### config.mk
export PLATFORM = ihp-sg13g2
export DESIGN_NAME = bounce_scanner_flat
export DESIGN_NICKNAME = d
export VERILOG_FILES = /design/src/rtl/bounce_scanner_pkg.sv /design/src/rtl/bounce_scanner_if.sv /design/src/rtl/bounce_eval.sv /design/src/rtl/bounce_scanner.sv /design/src/flat_wrapper.sv
export SDC_FILE = /design/constraint.sdc
export NUM_CORES = 1
export LEC_CHECK = 0
export ABC_AREA = 1
export BUFFER_PORTS_ARGS = -buffer_cell sg13g2_buf_2
export CELL_PAD_IN_SITES_DETAIL_PLACEMENT = 1
export CELL_PAD_IN_SITES_GLOBAL_PLACEMENT = 1
export CORE_ASPECT_RATIO = 1.2
export CORE_MARGIN = 25
export CORE_UTILIZATION = 49
export CTS_CLUSTER_SIZE = 4
export DETAILED_ROUTE_END_ITERATION = 6
export GPL_ROUTABILITY_DRIVEN = 1
export GPL_TIMING_DRIVEN = 0
export PLACE_DENSITY = 0.93
export SYNTH_ARGS = -nofsm -noshare
export SYNTH_HDL_FRONTEND = slang
export SYNTH_SLANG_ARGS = --single-unit
export TNS_END_PERCENT = 100
### constraint.sdc
create_clock -name clk -period 3.4 [get_ports clk]
set_input_delay 0 -clock clk [delete_from_list [all_inputs] [get_ports clk]]
set_output_delay 0 -clock clk [all_outputs]
set_load 0.1 [all_outputs]
### src/rtl/bounce_scanner_pkg.sv
// Shared definitions for the bounce scanner: bounce direction codes and
// the scanner state encoding.
package bounce_scanner_pkg;

    // Bounce direction reported with a hit
    typedef enum logic [1:0] {
        B_UP    = 2'd0,
        B_DOWN  = 2'd1,
        B_LEFT  = 2'd2,
        B_RIGHT = 2'd3
    } dir_e;

    // Scanner sequencing states
    typedef enum logic [1:0] {
        S_IDLE  = 2'd0,
        S_SCAN  = 2'd1,
        S_DRAIN = 2'd2,
        S_DONE  = 2'd3
    } state_e;

endpackage

### src/rtl/bounce_scanner_if.sv
// Bus between the game FSM / brick-state RAM (master) and the scanner (slave).
// SCAN_ALL_EN adds the hit_cnt result.
interface bounce_scanner_if #(
    parameter int IDX_W   = 5,
    parameter int COORD_W = 10,
    parameter int RAD_W   = 6
);
    logic               start;
    logic [COORD_W-1:0] b_x;
    logic [COORD_W-1:0] b_y;
    logic [RAD_W-1:0]   b_radius;
    logic [IDX_W-1:0]   obj_addr;
    logic               obj_rd;
    logic               obj_alive;
    logic [COORD_W-1:0] obj_x;
    logic [COORD_W-1:0] obj_y;
    logic [RAD_W-1:0]   obj_rx;
    logic [RAD_W-1:0]   obj_ry;
    logic               busy;
    logic               done;
    logic               hit;
    logic [IDX_W-1:0]   hit_idx;
    logic [1:0]         hit_dir;
`ifdef SCAN_ALL_EN
    logic [IDX_W:0]     hit_cnt;

    modport master (
        output start, b_x, b_y, b_radius, obj_alive, obj_x, obj_y, obj_rx, obj_ry,
        input  obj_addr, obj_rd, busy, done, hit, hit_idx, hit_dir, hit_cnt
    );
    modport slave (
        input  start, b_x, b_y, b_radius, obj_alive, obj_x, obj_y, obj_rx, obj_ry,
        output obj_addr, obj_rd, busy, done, hit, hit_idx, hit_dir, hit_cnt
    );
`else
    modport master (
        output start, b_x, b_y, b_radius, obj_alive, obj_x, obj_y, obj_rx, obj_ry,
        input  obj_addr, obj_rd, busy, done, hit, hit_idx, hit_dir
    );
    modport slave (
        input  start, b_x, b_y, b_radius, obj_alive, obj_x, obj_y, obj_rx, obj_ry,
        output obj_addr, obj_rd, busy, done, hit, hit_idx, hit_dir
    );
`endif
endinterface

### src/rtl/bounce_eval.sv
// Combinational overlap and bounce-direction check of the ball against one
// table entry. All sums are two bits wider than a coordinate so that objects
// near the right/bottom edge cannot wrap around and be missed.
module bounce_eval
    import bounce_scanner_pkg::*;
#(
    parameter int COORD_W = 10,
    parameter int RAD_W   = 6
) (
    input  logic [COORD_W-1:0] b_x,
    input  logic [COORD_W-1:0] b_y,
    input  logic [RAD_W-1:0]   r,
    input  logic               alive,
    input  logic [COORD_W-1:0] ox,
    input  logic [COORD_W-1:0] oy,
    input  logic [RAD_W-1:0]   rx,
    input  logic [RAD_W-1:0]   ry,
    output logic               hit,
    output logic [1:0]         dir
);
    localparam int W = COORD_W + 2;

    logic [W-1:0] bxw, byw, rw, hw, oxw, oyw, rxw, ryw;
    logic         range_x, range_y;

    assign bxw = W'(b_x);
    assign byw = W'(b_y);
    assign rw  = W'(r);
    assign hw  = W'(r >> 1);
    assign oxw = W'(ox);
    assign oyw = W'(oy);
    assign rxw = W'(rx);
    assign ryw = W'(ry);

    // Overlap on both axes, then pick the face that was crossed
    always_comb begin
        range_x = (bxw < rw + oxw + rxw) && (bxw + rw + rxw >= oxw);
        range_y = (byw < rw + oyw + ryw) && (byw + rw + ryw >= oyw);
        hit     = alive && range_x && range_y;
        dir     = B_DOWN;
        if ((bxw < oxw) && (bxw + hw + rxw < oxw))
            dir = B_LEFT;
        else if ((bxw > oxw) && (bxw > hw + oxw + rxw))
            dir = B_RIGHT;
        else if (byw < oyw)
            dir = B_UP;
    end
endmodule

### src/rtl/bounce_scanner.sv
// Sequential collision scanner: reads one table entry per clock, evaluates
// it the following cycle and reports the lowest-index hit.
// Optional SCAN_ALL_EN: never stop early and count all live hits (hit_cnt).
module bounce_scanner
    import bounce_scanner_pkg::*;
#(
    parameter int NUM_OBJ = 32,
    parameter int IDX_W   = 5,
    parameter int COORD_W = 10,
    parameter int RAD_W   = 6
) (
    input logic             clk,
    input logic             rst_n,
    bounce_scanner_if.slave bus
);
    localparam logic [IDX_W-1:0] LAST = IDX_W'(NUM_OBJ - 1);

    state_e             st;
    logic [COORD_W-1:0] bx, by;
    logic [RAD_W-1:0]   br;
    logic [IDX_W-1:0]   addr, eval_idx, hit_idx_q;
    logic               rd_q, eval_vld, busy_q, done_q, hit_q;
    logic [1:0]         hit_dir_q, e_dir;
    logic               e_hit, eval_hit, stop;

    bounce_eval #(.COORD_W(COORD_W), .RAD_W(RAD_W)) u_eval (
        .b_x  (bx),
        .b_y  (by),
        .r    (br),
        .alive(bus.obj_alive),
        .ox   (bus.obj_x),
        .oy   (bus.obj_y),
        .rx   (bus.obj_rx),
        .ry   (bus.obj_ry),
        .hit  (e_hit),
        .dir  (e_dir)
    );

    // Returned data is only meaningful the cycle after a read was issued
    assign eval_hit = eval_vld && e_hit;

`ifdef SCAN_ALL_EN
    logic [IDX_W:0] cnt_q;
    assign stop        = 1'b0;
    assign bus.hit_cnt = cnt_q;
`else
    assign stop = eval_hit;
`endif

    // A hit squashes the read being issued in the same cycle, so nothing
    // past the hitting entry is fetched beyond the one already in flight.
    assign bus.obj_rd   = rd_q && !stop;
    assign bus.obj_addr = addr;
    assign bus.busy     = busy_q;
    assign bus.done     = done_q;
    assign bus.hit      = hit_q;
    assign bus.hit_idx  = hit_idx_q;
    assign bus.hit_dir  = hit_dir_q;

    // Scan FSM with evaluate stage and result registers
    always_ff @(posedge clk or negedge rst_n) begin
        if (!rst_n) begin
            st        <= S_IDLE;
            bx        <= '0;
            by        <= '0;
            br        <= '0;
            addr      <= '0;
            rd_q      <= 1'b0;
            eval_vld  <= 1'b0;
            eval_idx  <= '0;
            busy_q    <= 1'b0;
            done_q    <= 1'b0;
            hit_q     <= 1'b0;
            hit_idx_q <= '0;
            hit_dir_q <= '0;
`ifdef SCAN_ALL_EN
            cnt_q     <= '0;
`endif
        end else begin
            eval_vld <= bus.obj_rd;
            eval_idx <= addr;
            if (eval_hit) begin
                if (!hit_q) begin
                    hit_q     <= 1'b1;
                    hit_idx_q <= eval_idx;
                    hit_dir_q <= e_dir;
                end
`ifdef SCAN_ALL_EN
                if (cnt_q != (IDX_W+1)'(NUM_OBJ))
                    cnt_q <= cnt_q + 1'b1;
`endif
            end
            case (st)
                S_IDLE: begin
                    if (bus.start) begin
                        bx        <= bus.b_x;
                        by        <= bus.b_y;
                        br        <= bus.b_radius;
                        hit_q     <= 1'b0;
                        hit_idx_q <= '0;
                        hit_dir_q <= '0;
`ifdef SCAN_ALL_EN
                        cnt_q     <= '0;
`endif
                        addr      <= '0;
                        rd_q      <= 1'b1;
                        busy_q    <= 1'b1;
                        st        <= S_SCAN;
                    end
                end
                S_SCAN: begin
                    if (stop) begin
                        rd_q   <= 1'b0;
                        done_q <= 1'b1;
                        st     <= S_DONE;
                    end else if (addr == LAST) begin
                        rd_q <= 1'b0;
                        st   <= S_DRAIN;
                    end else begin
                        addr <= addr + 1'b1;
                    end
                end
                S_DRAIN: begin
                    done_q <= 1'b1;
                    st     <= S_DONE;
                end
                S_DONE: begin
                    done_q <= 1'b0;
                    busy_q <= 1'b0;
                    addr   <= '0;
                    st     <= S_IDLE;
                end
                default: st <= S_IDLE;
            endcase
        end
    end
endmodule

### src/flat_wrapper.sv
// flat-port wrapper written by rule: the top's interface ports become plain ports
module bounce_scanner_flat import bounce_scanner_pkg::*;
#(
    parameter int NUM_OBJ = 32,
    parameter int IDX_W   = 5,
    parameter int COORD_W = 10,
    parameter int RAD_W   = 6
)
  (clk, rst_n, bus_start, bus_b_x, bus_b_y, bus_b_radius, bus_obj_alive, bus_obj_x, bus_obj_y, bus_obj_rx, bus_obj_ry, bus_obj_addr, bus_obj_rd, bus_busy, bus_done, bus_hit, bus_hit_idx, bus_hit_dir);
  bounce_scanner_if #(.IDX_W(IDX_W), .COORD_W(COORD_W), .RAD_W(RAD_W)) bus_i ();
  input logic clk;
  input logic rst_n;
  input wire logic [$bits(bus_i.start)-1:0] bus_start;
  input wire logic [$bits(bus_i.b_x)-1:0] bus_b_x;
  input wire logic [$bits(bus_i.b_y)-1:0] bus_b_y;
  input wire logic [$bits(bus_i.b_radius)-1:0] bus_b_radius;
  input wire logic [$bits(bus_i.obj_alive)-1:0] bus_obj_alive;
  input wire logic [$bits(bus_i.obj_x)-1:0] bus_obj_x;
  input wire logic [$bits(bus_i.obj_y)-1:0] bus_obj_y;
  input wire logic [$bits(bus_i.obj_rx)-1:0] bus_obj_rx;
  input wire logic [$bits(bus_i.obj_ry)-1:0] bus_obj_ry;
  output wire logic [$bits(bus_i.obj_addr)-1:0] bus_obj_addr;
  output wire logic [$bits(bus_i.obj_rd)-1:0] bus_obj_rd;
  output wire logic [$bits(bus_i.busy)-1:0] bus_busy;
  output wire logic [$bits(bus_i.done)-1:0] bus_done;
  output wire logic [$bits(bus_i.hit)-1:0] bus_hit;
  output wire logic [$bits(bus_i.hit_idx)-1:0] bus_hit_idx;
  output wire logic [$bits(bus_i.hit_dir)-1:0] bus_hit_dir;
  assign bus_i.start = bus_start;
  assign bus_i.b_x = bus_b_x;
  assign bus_i.b_y = bus_b_y;
  assign bus_i.b_radius = bus_b_radius;
  assign bus_i.obj_alive = bus_obj_alive;
  assign bus_i.obj_x = bus_obj_x;
  assign bus_i.obj_y = bus_obj_y;
  assign bus_i.obj_rx = bus_obj_rx;
  assign bus_i.obj_ry = bus_obj_ry;
  assign bus_obj_addr = bus_i.obj_addr;
  assign bus_obj_rd = bus_i.obj_rd;
  assign bus_busy = bus_i.busy;
  assign bus_done = bus_i.done;
  assign bus_hit = bus_i.hit;
  assign bus_hit_idx = bus_i.hit_idx;
  assign bus_hit_dir = bus_i.hit_dir;
  bounce_scanner #(.NUM_OBJ(NUM_OBJ), .IDX_W(IDX_W), .COORD_W(COORD_W), .RAD_W(RAD_W)) u_core (.clk(clk), .rst_n(rst_n), .bus(bus_i));
endmodule
==> run_results.csv, run 1 <==
group,metric,value,unit
floorplanning,tapCellCount,0,
grt,grt_util_all_layers,8.80,%
power_and_ir_drop,irDropWorstVdd,16.3,mV
final_layout,fin_nets,1064,
placed_design,portBuffers,68,
outcome,status,"finished, final reports clean",
critical_path,end_kind,"output port",
timing,skew,4.04,ps
clock_network,cts_hold_buf,21,
power_and_ir_drop,power.share.combinational,69.2,%
power_and_ir_drop,switching_share,47.6,%
power_and_ir_drop,finalPower,5.22,mW
placed_design,place_congestion,0.504,
placed_design,postPlaceCellArea,0.0107,mm^2
clock_network,cts_resized,0,
grt,grt_max_degree,9,
timing,slew_viol_final,0,
timing,slew_headroom,88.2,%
drt,routed_via_density,5.76,
floorplanning,die-area,0.0372,mm^2
final_layout,synthToLayoutAreaGrowth,13.2,%
grt,grt_antenna_before_repair,0,
final_layout,fill_cells,1557,
timing,worst_slew_pin_slew,297,ps
power_and_ir_drop,p_switching,2.49,mW
drt,wl,24900,um
timing,hold_viol,0,
floorplanning,fp-row-count,40,
drt,ant_nets,0,
clock_network,cts_buffers,9,
grt,grt.overflow.total,0,
final_layout,seqCellArea,0.00245,mm^2
drt,first_pass_iters,4,
grt,grt_pass1_vias,5923,
timing,setup_violations,0,
timing,fin_ws,456,ps
grt,grt_use_metal2,24.2,%
drt,remaining_drc_errors,0,
critical_path,start_kind,"flop",
floorplanning,die_h,206,um
yosys,avgSynthCellArea,11.3,um^2
power_and_ir_drop,p_per_area,462,mW/mm^2
timing,finalSetupTns,0,ps
yosys,syn_inst,886,
final_layout,multiInputGateArea,0.00665,mm^2
timing,fmax,340,MHz
timing,fin_crit_sh,86.6,%
floorplanning,die_w,180,um
timing,drv_fanout,0,
yosys,seq_area_frac_synth,24.5,%
clock_network,clockRootBuffer,"buf_8",
power_and_ir_drop,p_clk_share,6.8,%
clock_network,cts_buffer_depth,2,
power_and_ir_drop,p_leak,457,nW
critical_path,cp.arrival,2940,ps
final_layout,stdcell_area,0.0113,mm^2
floorplanning,start_util,50.9,%
final_layout,drive_above_1_share,14.2,%
clock_network,htree_num_levels,3,
critical_path,cp_max_fo,8,
placed_design,post-place-ws,537,ps
clock_network,cts.sinks,50,
placed_design,dp_hpwl,20300,um
floorplanning,core,0.0196,mm^2
flow_run,max-cap-violations,0,
timing,post-route-min-period,2940,ps
clock_network,cts_tree,"done",
floorplanning,io_pins,78,
yosys,yosys.cell_types.count,30,
clock_network,clk_pin_slew,30,ps
critical_path,worstSetupPathType,"reg2out",
yosys,syn-num-nets,948,
yosys,ys_seq_elements,50,
final_layout,antennaDiodeCount,0,
drt,wl_per_cell,24.7,um
critical_path,crit_required,3400,ps
drt,dr_total_vias,5792,
yosys,synth_area,0.00998,mm^2
drt,first_iter_violations,295,
power_and_ir_drop,p_int,2.74,mW
grt,grtUsagemetal4,0.254,%
clock_network,postCtsSetupBuffers,0,
timing,rsz0062_at_grt,"no",
grt,grt-busiest-layer,"Metal2",
grt,grt_pass1_wl,38600,um
power_and_ir_drop,seqPwrFrac,23.9,%
grt,use_metal3,12.3,%
clock_network,clkLatencyLatePin,180,ps
yosys,ys_warn_count,1,
min_path,hp-class,"in2reg",
logic make-up after synthesis:
family                    share of synthesized area (%)
and+or+nand+nor                                    38.9
AOI/OAI and AO/OA                                  12.7
buffers and inverters                              8.89
xor gates and xnor gates                           15.0
DFF                                                24.5
worst paths after layout:
path,start,end,slack (ps),depth (start not counted)
setup / recovery,u_core.br[1],bus_obj_rd,460,23
hold / removal,bus_b_y[8],u_core.by[8],20,3
setup reg to reg,u_core.br[1],u_core.rd_q,520,25
hold reg to reg,u_core.bus.obj_addr[4],u_core.eval_idx[4],250,0
max in group asynchronous,rst_n,u_core.bus.hit_dir[1],2540,4
min in group asynchronous,rst_n,u_core.by[7],260,2
layout by cell type (no fill, tap or decap), drive strengths merged:
| cell type | n |
|---|---|
| a22oi | 7 |
| nand3b | 5 |
| nor4 | 1 |
| xnor2 | 72 |
| a21o | 9 |
| a221oi | 1 |
| or2 | 1 |
| buf | 120 |
| o21ai | 75 |
| nor2b | 13 |
| dlygate4sd3 | 21 |
| nand2b | 25 |
| inv | 99 |
| a21oi | 42 |
| xor2 | 31 |
| nand2 | 295 |
| nor3 | 13 |
| nand3 | 55 |
| nor2 | 66 |
| dfrbpq | 50 |
| and2 | 5 |
layout make-up:
type,instances,area share (%)
clock buffers,9,1.88
multi-input cells,716,58.8
inverters,93,4.69
repair buffers,105,9.52
plain buffers,27,3.16
flip-flops and latches,50,21.7
clock inverters,6,0.289
registers in the layout, indices dropped and copies added, names as in the netlist:
name,cells
u_core.bus.hit_idx,5
u_core.eval_vld,1
u_core.bus.busy,1
u_core.bus.obj_addr,5
u_core.bus.hit,1
u_core.bx,10
u_core.by,10
u_core.bus.done,1
u_core.st,2
u_core.br,6
u_core.bus.hit_dir,2
u_core.rd_q,1
u_core.eval_idx,5
layer usage:
layer   part of all wire, %  wire, um  up-vias
Metal1                    -         -     3069
Metal2                   59     14700     2628
Metal5                    0         0        -
Metal3                   39      9600       95
Metal4                  2.5       611        0
Yosys cell counts:
cell,number,area share (%)
nor2_1,62,4.5
buf_8,9,2.1
inv_4,1,0.11
buf_4,1,0.15
xnor2_1,72,10
nor4_1,1,0.11
inv_2,3,0.22
nor2b_1,12,1.1
a21o_1,9,1.1
nand3b_1,5,0.64
dfrbpq_1,50,25
nor3_2,1,0.16
nand2_1,254,18
xor2_1,31,4.5
or2_1,1,0.091
buf_2,4,0.36
nor2b_2,1,0.13
o21ai_1,75,6.8
inv_8,1,0.18
buf_1,13,0.95
nand2_2,41,4.5
nor2_2,4,0.44
nand2b_1,25,2.3
a21oi_1,42,3.8
nand3_1,55,5.0
a22oi_1,7,0.76
nor3_1,12,1.1
inv_1,88,4.8
a221oi_1,1,0.15
and2_1,5,0.45
worst max-delay path, stage by stage, from the launching register on:
cell and delay, ps:
dfrbpq_1 200, buf_8 90, buf_1 210, xnor2_1 200, xnor2_1 130, nand2_2 100, o21ai_1 170, nand2_1 90
nand2_2 50, nand2_2 70, nand2_2 50, nand2_2 70, nand2_2 50, nand2_2 50, nand2_2 50, nand3_1 130
o21ai_1 140, nor2_1 70, nand2_2 50, nand2_1 80, nor2b_1 120, nand3_1 260, and2_1 140, buf_2 200
metrics by stage:
stage | hold WS [ps] | instances | util [%]
2_1_floorplan | 97.0 | 886 | -
6_report | 17.7 | 1006 | 57.7
4_1_cts | 0.822 | 1006 | 57.7
5_1_grt | 0.451 | 1006 | 57.7
3_3_place_gp | 167 | 954 | 54.1
3_5_place_dp | 172 | 970 | 54.7
power groups by stage:
stage	Combinational (mW)	Sequential [mW]	Clock [mW]
3_5_place_dp	3.56	1.25	0
3_3_place_gp	3.39	1.24	0
6_report	3.61	1.25	0.358
2_1_floorplan	2.66	1.43	0
4_1_cts	3.61	1.25	0.362
5_1_grt	4.02	1.27	0.385
Note: power is estimated with default switching activity, not from simulation.
==> inputs of run 2 (changes only) <==
--- a/config.mk
+++ b/config.mk
@@ -10,7 +10,7 @@
 export CELL_PAD_IN_SITES_DETAIL_PLACEMENT = 1
 export CELL_PAD_IN_SITES_GLOBAL_PLACEMENT = 1
 export CORE_ASPECT_RATIO = 1.2
-export CORE_MARGIN = 25
+export CORE_MARGIN = 20
 export CORE_UTILIZATION = 49
 export CTS_CLUSTER_SIZE = 4
 export DETAILED_ROUTE_END_ITERATION = 6
==> constraint.sdc (replaced) <==
create_clock -name clk -period 3.75 [get_ports clk]
set_input_delay 0 -clock clk [delete_from_list [all_inputs] [get_ports clk]]
set_output_delay 0 -clock clk [all_outputs]
set_load 0.1 [all_outputs]
==> run 2 against run 1 <==
Against the previous run:
- wire length decreased by 6.5%
- first-iteration DRC count decreased by 24%
- via count decreased by 0.88%
- global-route usage increased by 0.63 points
- flip-flop and latch count unchanged
- critical path type unchanged
- clock-buffer cell count unchanged
- critical endpoint unchanged
- clock skew decreased by 1.0 ps
- die area decreased by 10%
- power decreased by 9.6%
- setup slack improved by 510 ps
==> run_results.csv, run 2 (synthesis gave the netlist of run 1 again) <==
group,metric,value,unit
clock_network,clockRootBuffer,"buf_8",
critical_path,cp_common_cell,"nand2_2",
critical_path,worstSetupPathDepth,23,
critical_path,cp_max_fo,8,
critical_path,r2r-start,"u_core.br[1]",
final_layout,fin_nets,1060,
critical_path,cp.buffers_inverters,3,
clock_network,cts.sinks,50,
floorplanning,io_pins,78,
critical_path,end_kind,"output port",
placed_design,post-place-ws,999,ps
grt,grt.overflow.total,0,
floorplanning,die_w,170,um
final_layout,antennaDiodeCount,0,
power_and_ir_drop,p_per_area,420,mW/mm^2
critical_path,r2r_end,"u_core.bus.hit_dir[0]",
drt,routed_via_density,5.73,
floorplanning,die-area,0.0334,mm^2
grt,grt_antenna_before_repair,0,
grt,grt_pass1_wl,37200,um
timing,post-route-min-period,2790,ps
timing,fmax,359,MHz
critical_path,crit_path_end,"bus_obj_rd",
floorplanning,core,0.0197,mm^2
placed_design,place_congestion,0.529,
power_and_ir_drop,irDropWorstVdd,4.33,mV
placed_design,portBuffers,68,
critical_path,critPathTopFamily,"simple AND/OR/NAND/NOR gates",
clock_network,clk_pin_slew,30,ps
clock_network,htree_num_levels,3,
power_and_ir_drop,switching_share,47.5,%
critical_path,crit_chain,"buf_8 > buf_1 > xnor2_1 > xnor2_1 > nand2_2 > o21ai_1 > nand2_1 > nand2_2 > nand2_2 > nand2_2 > nand2_2 > nand2_2 > nand2_2 > nand2_2 > nand3_1 > o21ai_1 > nor2_1 > nand2_2 > nand2_1 > nor2b_1 > nand3_1 > and2_1 > buf_2",
critical_path,critical_path.max_stage_delay,210,ps
clock_network,cts_buffers,9,
floorplanning,die_h,196,um
drt,ant_nets,0,
timing,worst_slew_pin_slew,307,ps
placed_design,dp_cells,970,
critical_path,cp-startpoint,"u_core.br[1]",
timing,drv_fanout,0,
grt,grt_util_all_layers,9.42,%
critical_path,start_kind,"flop",
clock_network,cts_resized,0,
clock_network,clkLatencyLatePin,180,ps
drt,first_pass_iters,4,
timing,rsz0062_at_grt,"no",
clock_network,cts_buffer_depth,2,
min_path,hp-class,"in2reg",
drt,dr_total_vias,5741,
drt,wl_per_cell,23.2,um
power_and_ir_drop,p_switching,2.24,mW
clock_network,postCtsSetupBuffers,0,
timing,slew_headroom,87.7,%
drt,remaining_drc_errors,0,
timing,setup_violations,0,
grt,grt_pass1_vias,5882,
grt,grt_max_degree,9,
power_and_ir_drop,power.share.combinational,69.1,%
final_layout,drive_above_1_share,14.3,%
final_layout,reg_top3,"u_core.bx x10, u_core.by x10, u_core.br x6",
timing,fin_crit_sh,74.3,%
timing,fin_ws,965,ps
critical_path,cp.arrival,2790,ps
timing,skew,3.00,ps
timing,finalSetupTns,0,ps
critical_path,rr_worst_depth,24,
final_layout,synthToLayoutAreaGrowth,12.6,%
final_layout,final_cell_mix,"254 x nand2_1, 94 x inv_1, 75 x o21ai_1",
floorplanning,tapCellCount,0,
power_and_ir_drop,p_leak,463,nW
floorplanning,start_util,50.8,%
final_layout,final_common_cell,"nand2_1",
critical_path,r2r_setup_slack,970,ps
critical_path,worstSetupPathType,"reg2out",
timing,hold_viol,0,
placed_design,dp_hpwl,19300,um
timing,slew_viol_final,0,
power_and_ir_drop,seqPwrFrac,23.9,%
drt,first_iter_violations,224,
clock_network,cts_tree,"done",
power_and_ir_drop,p_clk_share,7.0,%
power_and_ir_drop,p_int,2.48,mW
critical_path,slowest_stage,"buf_1",
final_layout,fin_cells,1002,
floorplanning,fp-row-count,40,
outcome,status,"finished, final reports clean",
critical_path,crit_required,3750,ps
drt,wl,23300,um
flow_run,max-cap-violations,0,
run 2: changes by cell type in the layout (fill, tap and decap cells not counted), sizes merged:
cell / change
dlygate4sd3: -4
run 2: how the worst min path moves through the flow:
| stage | from | endpoint | cells past startpoint |
|---|---|---|---|
| after floorplan | rst_n | u_core.br[0] | 0 |
| after global placement | bus_b_radius[1] | u_core.br[1] | 3 |
| after detailed placement | bus_b_y[4] | u_core.by[4] | 3 |
| after CTS | bus_b_x[5] | u_core.bx[5] | 3 |
| after global routing | bus_b_x[5] | u_core.bx[5] | 3 |
| final | bus_b_x[5] | u_core.bx[5] | 3 |
run 2: stage by stage:
| stage | hold slack [ps] | instance area (um^2) | power, mW | util, % |
|---|---|---|---|---|
| global placement | 166 | 10600 | 4.20 | 53.9 |
| global route | 2.75 | 11200 | 5.14 | 57.1 |
| CTS | 0.557 | 11200 | 4.73 | 57.1 |
| detailed placement | 171 | 10700 | 4.36 | 54.5 |
| finish | 7.13 | 11200 | 4.72 | 57.1 |
| floorplan | 97.0 | 9980 | 3.71 | - |
run 2: what timing repair did:
item                                    CTS  global route
hold buffers                             17             0
hold endpoints to repair                 17             0
endpoints found under the setup margin    0             0
run 2: worst min-delay path, stage by stage:
cell and delay (ps):
buf_2 60, nand2_1 40, o21ai_1 40
run 2: metal layers:
metal	wire, um	track usage (%)
Metal5	0	0
Metal4	651	0.108
Metal3	8840	13.0
Metal2	13800	26.0
run 2: final cells by class:
| class | instances | area, um^2 |
|---|---|---|
| fill | 1572 | 8430 |
| timing repair buffer | 101 | 1010 |
| multi-input combinational | 716 | 6650 |
| clock inverter | 6 | 32.7 |
| clock buffer | 9 | 212 |
| buffer | 27 | 357 |
| inverter | 93 | 530 |
| sequential | 50 | 2450 |
run 2: power groups by stage:
| stage | clock [mW] | combinational [mW] | sequential [mW] |
|---|---|---|---|
| finish | 0.329 | 3.26 | 1.13 |
| global route | 0.353 | 3.64 | 1.15 |
| CTS | 0.334 | 3.26 | 1.13 |
| detailed placement | 0 | 3.23 | 1.13 |
| global placement | 0 | 3.07 | 1.13 |
| floorplan | 0 | 2.42 | 1.29 |
==> inputs of run 3 (changes only) <==
--- a/config.mk
+++ b/config.mk
@@ -11,12 +11,12 @@
 export CELL_PAD_IN_SITES_GLOBAL_PLACEMENT = 1
 export CORE_ASPECT_RATIO = 1.2
 export CORE_MARGIN = 20
-export CORE_UTILIZATION = 49
+export CORE_UTILIZATION = 45
 export CTS_CLUSTER_SIZE = 4
 export DETAILED_ROUTE_END_ITERATION = 6
 export GPL_ROUTABILITY_DRIVEN = 1
 export GPL_TIMING_DRIVEN = 0
-export PLACE_DENSITY = 0.93
+export PLACE_DENSITY = 0.87
 export SYNTH_ARGS = -nofsm -noshare
 export SYNTH_HDL_FRONTEND = slang
 export SYNTH_SLANG_ARGS = --single-unit
==> constraint.sdc (replaced) <==
create_clock -name clk -period 2.75 [get_ports clk]
set_input_delay 0 -clock clk [delete_from_list [all_inputs] [get_ports clk]]
set_output_delay 0 -clock clk [all_outputs]
set_load 0.1 [all_outputs]
==> run 3 against run 2 <==
Against the previous run:
- critical path type is now reg2reg
- power increased by 38%
- via count increased by 0.71%
- wire length increased by 0.28%
- die area increased by 6.9%
- combinational power increased by 38%
- highest routed layer unchanged
- first-iteration DRC count unchanged
- largest power group unchanged
- sequential power increased by 36%
- critical endpoint is now u_core.bus.hit_dir[0]
- hold slack improved by 9.3 ps
- largest cell class unchanged
==> run_results.csv, run 3 (synthesis gave the netlist of run 1 again) <==
group,metric,value,unit
power_and_ir_drop,p_leak,567,nW
min_path,min_from,"bus_b_x[4]",
power_and_ir_drop,irDropWorstVdd,12.1,mV
grt,grt_pass1_vias,5886,
clock_network,cts_buffers,9,
floorplanning,die_h,203,um
floorplanning,start_util,46.5,%
clock_network,cts_tree,"done",
grt,grt_pass1_wl,36200,um
floorplanning,tapCellCount,0,
drt,routed_via_density,5.62,
grt,grt_antenna_before_repair,0,
floorplanning,fp-row-count,42,
clock_network,clkLatencyLatePin,180,ps
drt,wl_per_cell,22.7,um
critical_path,end_kind,"flop",
timing,slew_headroom,89.0,%
drt,wl,23300,um
power_and_ir_drop,p_per_area,562,mW/mm^2
timing,whs,16.4,ps
min_path,hp-class,"in2reg",
final_layout,antennaDiodeCount,0,
critical_path,start_kind,"flop",
timing,fin_ws,169,ps
final_layout,synthToLayoutAreaGrowth,15.7,%
grt,grt_max_degree,9,
timing,fin_crit_sh,93.8,%
placed_design,dp_cells,971,
floorplanning,core,0.0215,mm^2
critical_path,cp.arrival,2630,ps
outcome,status,"finished, final reports clean",
clock_network,cts.sinks,50,
timing,skew,5.09,ps
timing,hold_viol,0,
drt,ant_nets,0,
critical_path,worstSetupPathType,"reg2reg",
critical_path,crit_required,2800,ps
final_layout,fin_util,53.8,%
placed_design,post-place-ws,-52.9,ps
drt,dr_total_vias,5782,
power_and_ir_drop,switching_share,46.9,%
timing,worst_slew_pin_slew,275,ps
grt,grt_util_all_layers,8.56,%
placed_design,dp_hpwl,19100,um
drt,first_pass_iters,5,
timing,setup_violations,0,
power_and_ir_drop,power.share.combinational,69.4,%
placed_design,portBuffers,68,
final_layout,drive_above_1_share,14.9,%
floorplanning,die_w,176,um
drt,remaining_drc_errors,0,
placed_design,place_congestion,0.525,
grt,grt.overflow.total,0,
power_and_ir_drop,p_int,3.45,mW
power_and_ir_drop,p_clk_share,7.0,%
drt,first_iter_violations,224,
timing,drv_fanout,0,
critical_path,r2r-start,"u_core.br[1]",
floorplanning,die-area,0.0357,mm^2
timing,slew_viol_final,0,
final_layout,reg_top3,"u_core.bx x10, u_core.by x10, u_core.br x6",
clock_network,cts_buffer_depth,2,
final_layout,fin_nets,1087,
critical_path,cp-startpoint,"u_core.br[1]",
power_and_ir_drop,seqPwrFrac,23.7,%
final_layout,fin_cells,1029,
flow_run,max-cap-violations,0,
clock_network,htree_num_levels,3,
power_and_ir_drop,p_switching,3.05,mW
timing,fmax,388,MHz
final_layout,final_cell_mix,"253 x nand2_1, 94 x inv_1, 75 x o21ai_1",
final_layout,final_common_cell,"nand2_1",
timing,post-route-min-period,2580,ps
clock_network,clk_pin_slew,30,ps
clock_network,clockRootBuffer,"buf_8",
critical_path,cp_max_fo,8,
floorplanning,io_pins,78,
power_and_ir_drop,finalPower,6.50,mW
## run 3: changes by cell type in the layout (fill, tap and decap cells not counted), moves of 2 or more
cell / before / now
buf_1: 29 / 44
dlygate4sd3_1: 17 / 24
buf_2: 72 / 74
buf_4: 1 / 3
nor2_1: 62 / 60
nor2_2: 4 / 6
## run 3: final cells by class
cell class / instances / area [um^2]
fillers: 1698 / 9940
multi-input cells: 716 / 6670
clock inverters: 6 / 32.7
clock buffers: 9 / 212
inverters: 93 / 530
plain buffers: 27 / 357
repair buffers: 128 / 1300
flip-flops and latches: 50 / 2450
## run 3: metrics by stage
step,setup TNS (ps),area [um^2]
floorplan,0,9980
global placement,0,10600
detailed placement,-147,10700
CTS,0,11400
global route,-753,11600
finish,0,11600
## run 3: path summary, 6_finish.rpt
| kind | slack (ps) | to | cells past startpoint |
|---|---|---|---|
| setup / recovery | 170 | u_core.bus.hit_dir[0] | 26 |
| hold / removal | 20 | u_core.bx[4] | 3 |
| setup reg to reg | 170 | u_core.bus.hit_dir[0] | 26 |
| hold reg to reg | 250 | u_core.eval_idx[1] | 0 |
| max in group asynchronous | 2000 | u_core.bus.hit_dir[0] | 4 |
| min in group asynchronous | 160 | u_core.by[9] | 2 |
## run 3: metal layers
layer	track usage (%)	wire [um]
Metal3	12.5	9190
Metal5	0	0
Metal4	0	450
Metal2	23.0	13700
## run 3: power by group through the flow
| stage | sequential (mW) | combinational, mW | clock [mW] |
|---|---|---|---|
| after detailed placement | 1.54 | 4.38 | 0 |
| after global routing | 1.56 | 5.02 | 0.486 |
| after global placement | 1.54 | 4.21 | 0 |
| after floorplan | 1.76 | 3.29 | 0 |
| final | 1.54 | 4.51 | 0.453 |
| after CTS | 1.54 | 4.43 | 0.463 |
## run 3: critical path: stages, from the launching register on
cell and delay [ps]:
dfrbpq_1 200, buf_8 90, buf_4 120, xnor2_1 130
xnor2_1 120, nand2_2 90, o21ai_1 160, nand2_1 100
nand2_2 50, nand2_2 60, nand2_2 50, nand2_2 70
nand2_2 50, nand2_2 50, nand2_2 50, nand3_1 140
o21ai_1 160, nor2_2 60, nand2_2 50, nand3_1 120
nor2_2 80, nand2_2 80, nor2_2 80, buf_8 100
inv_4 50, nor2_1 80, nor3_1 50
## run 3: timing repair
item                                    4_1_cts  5_1_grt
pin swaps                                     2        8
setup buffers                                 2       17
endpoints found under the setup margin        9       17
hold buffers                                 24        0
gates resized for setup                       2        8
hold endpoints to repair                     24        0
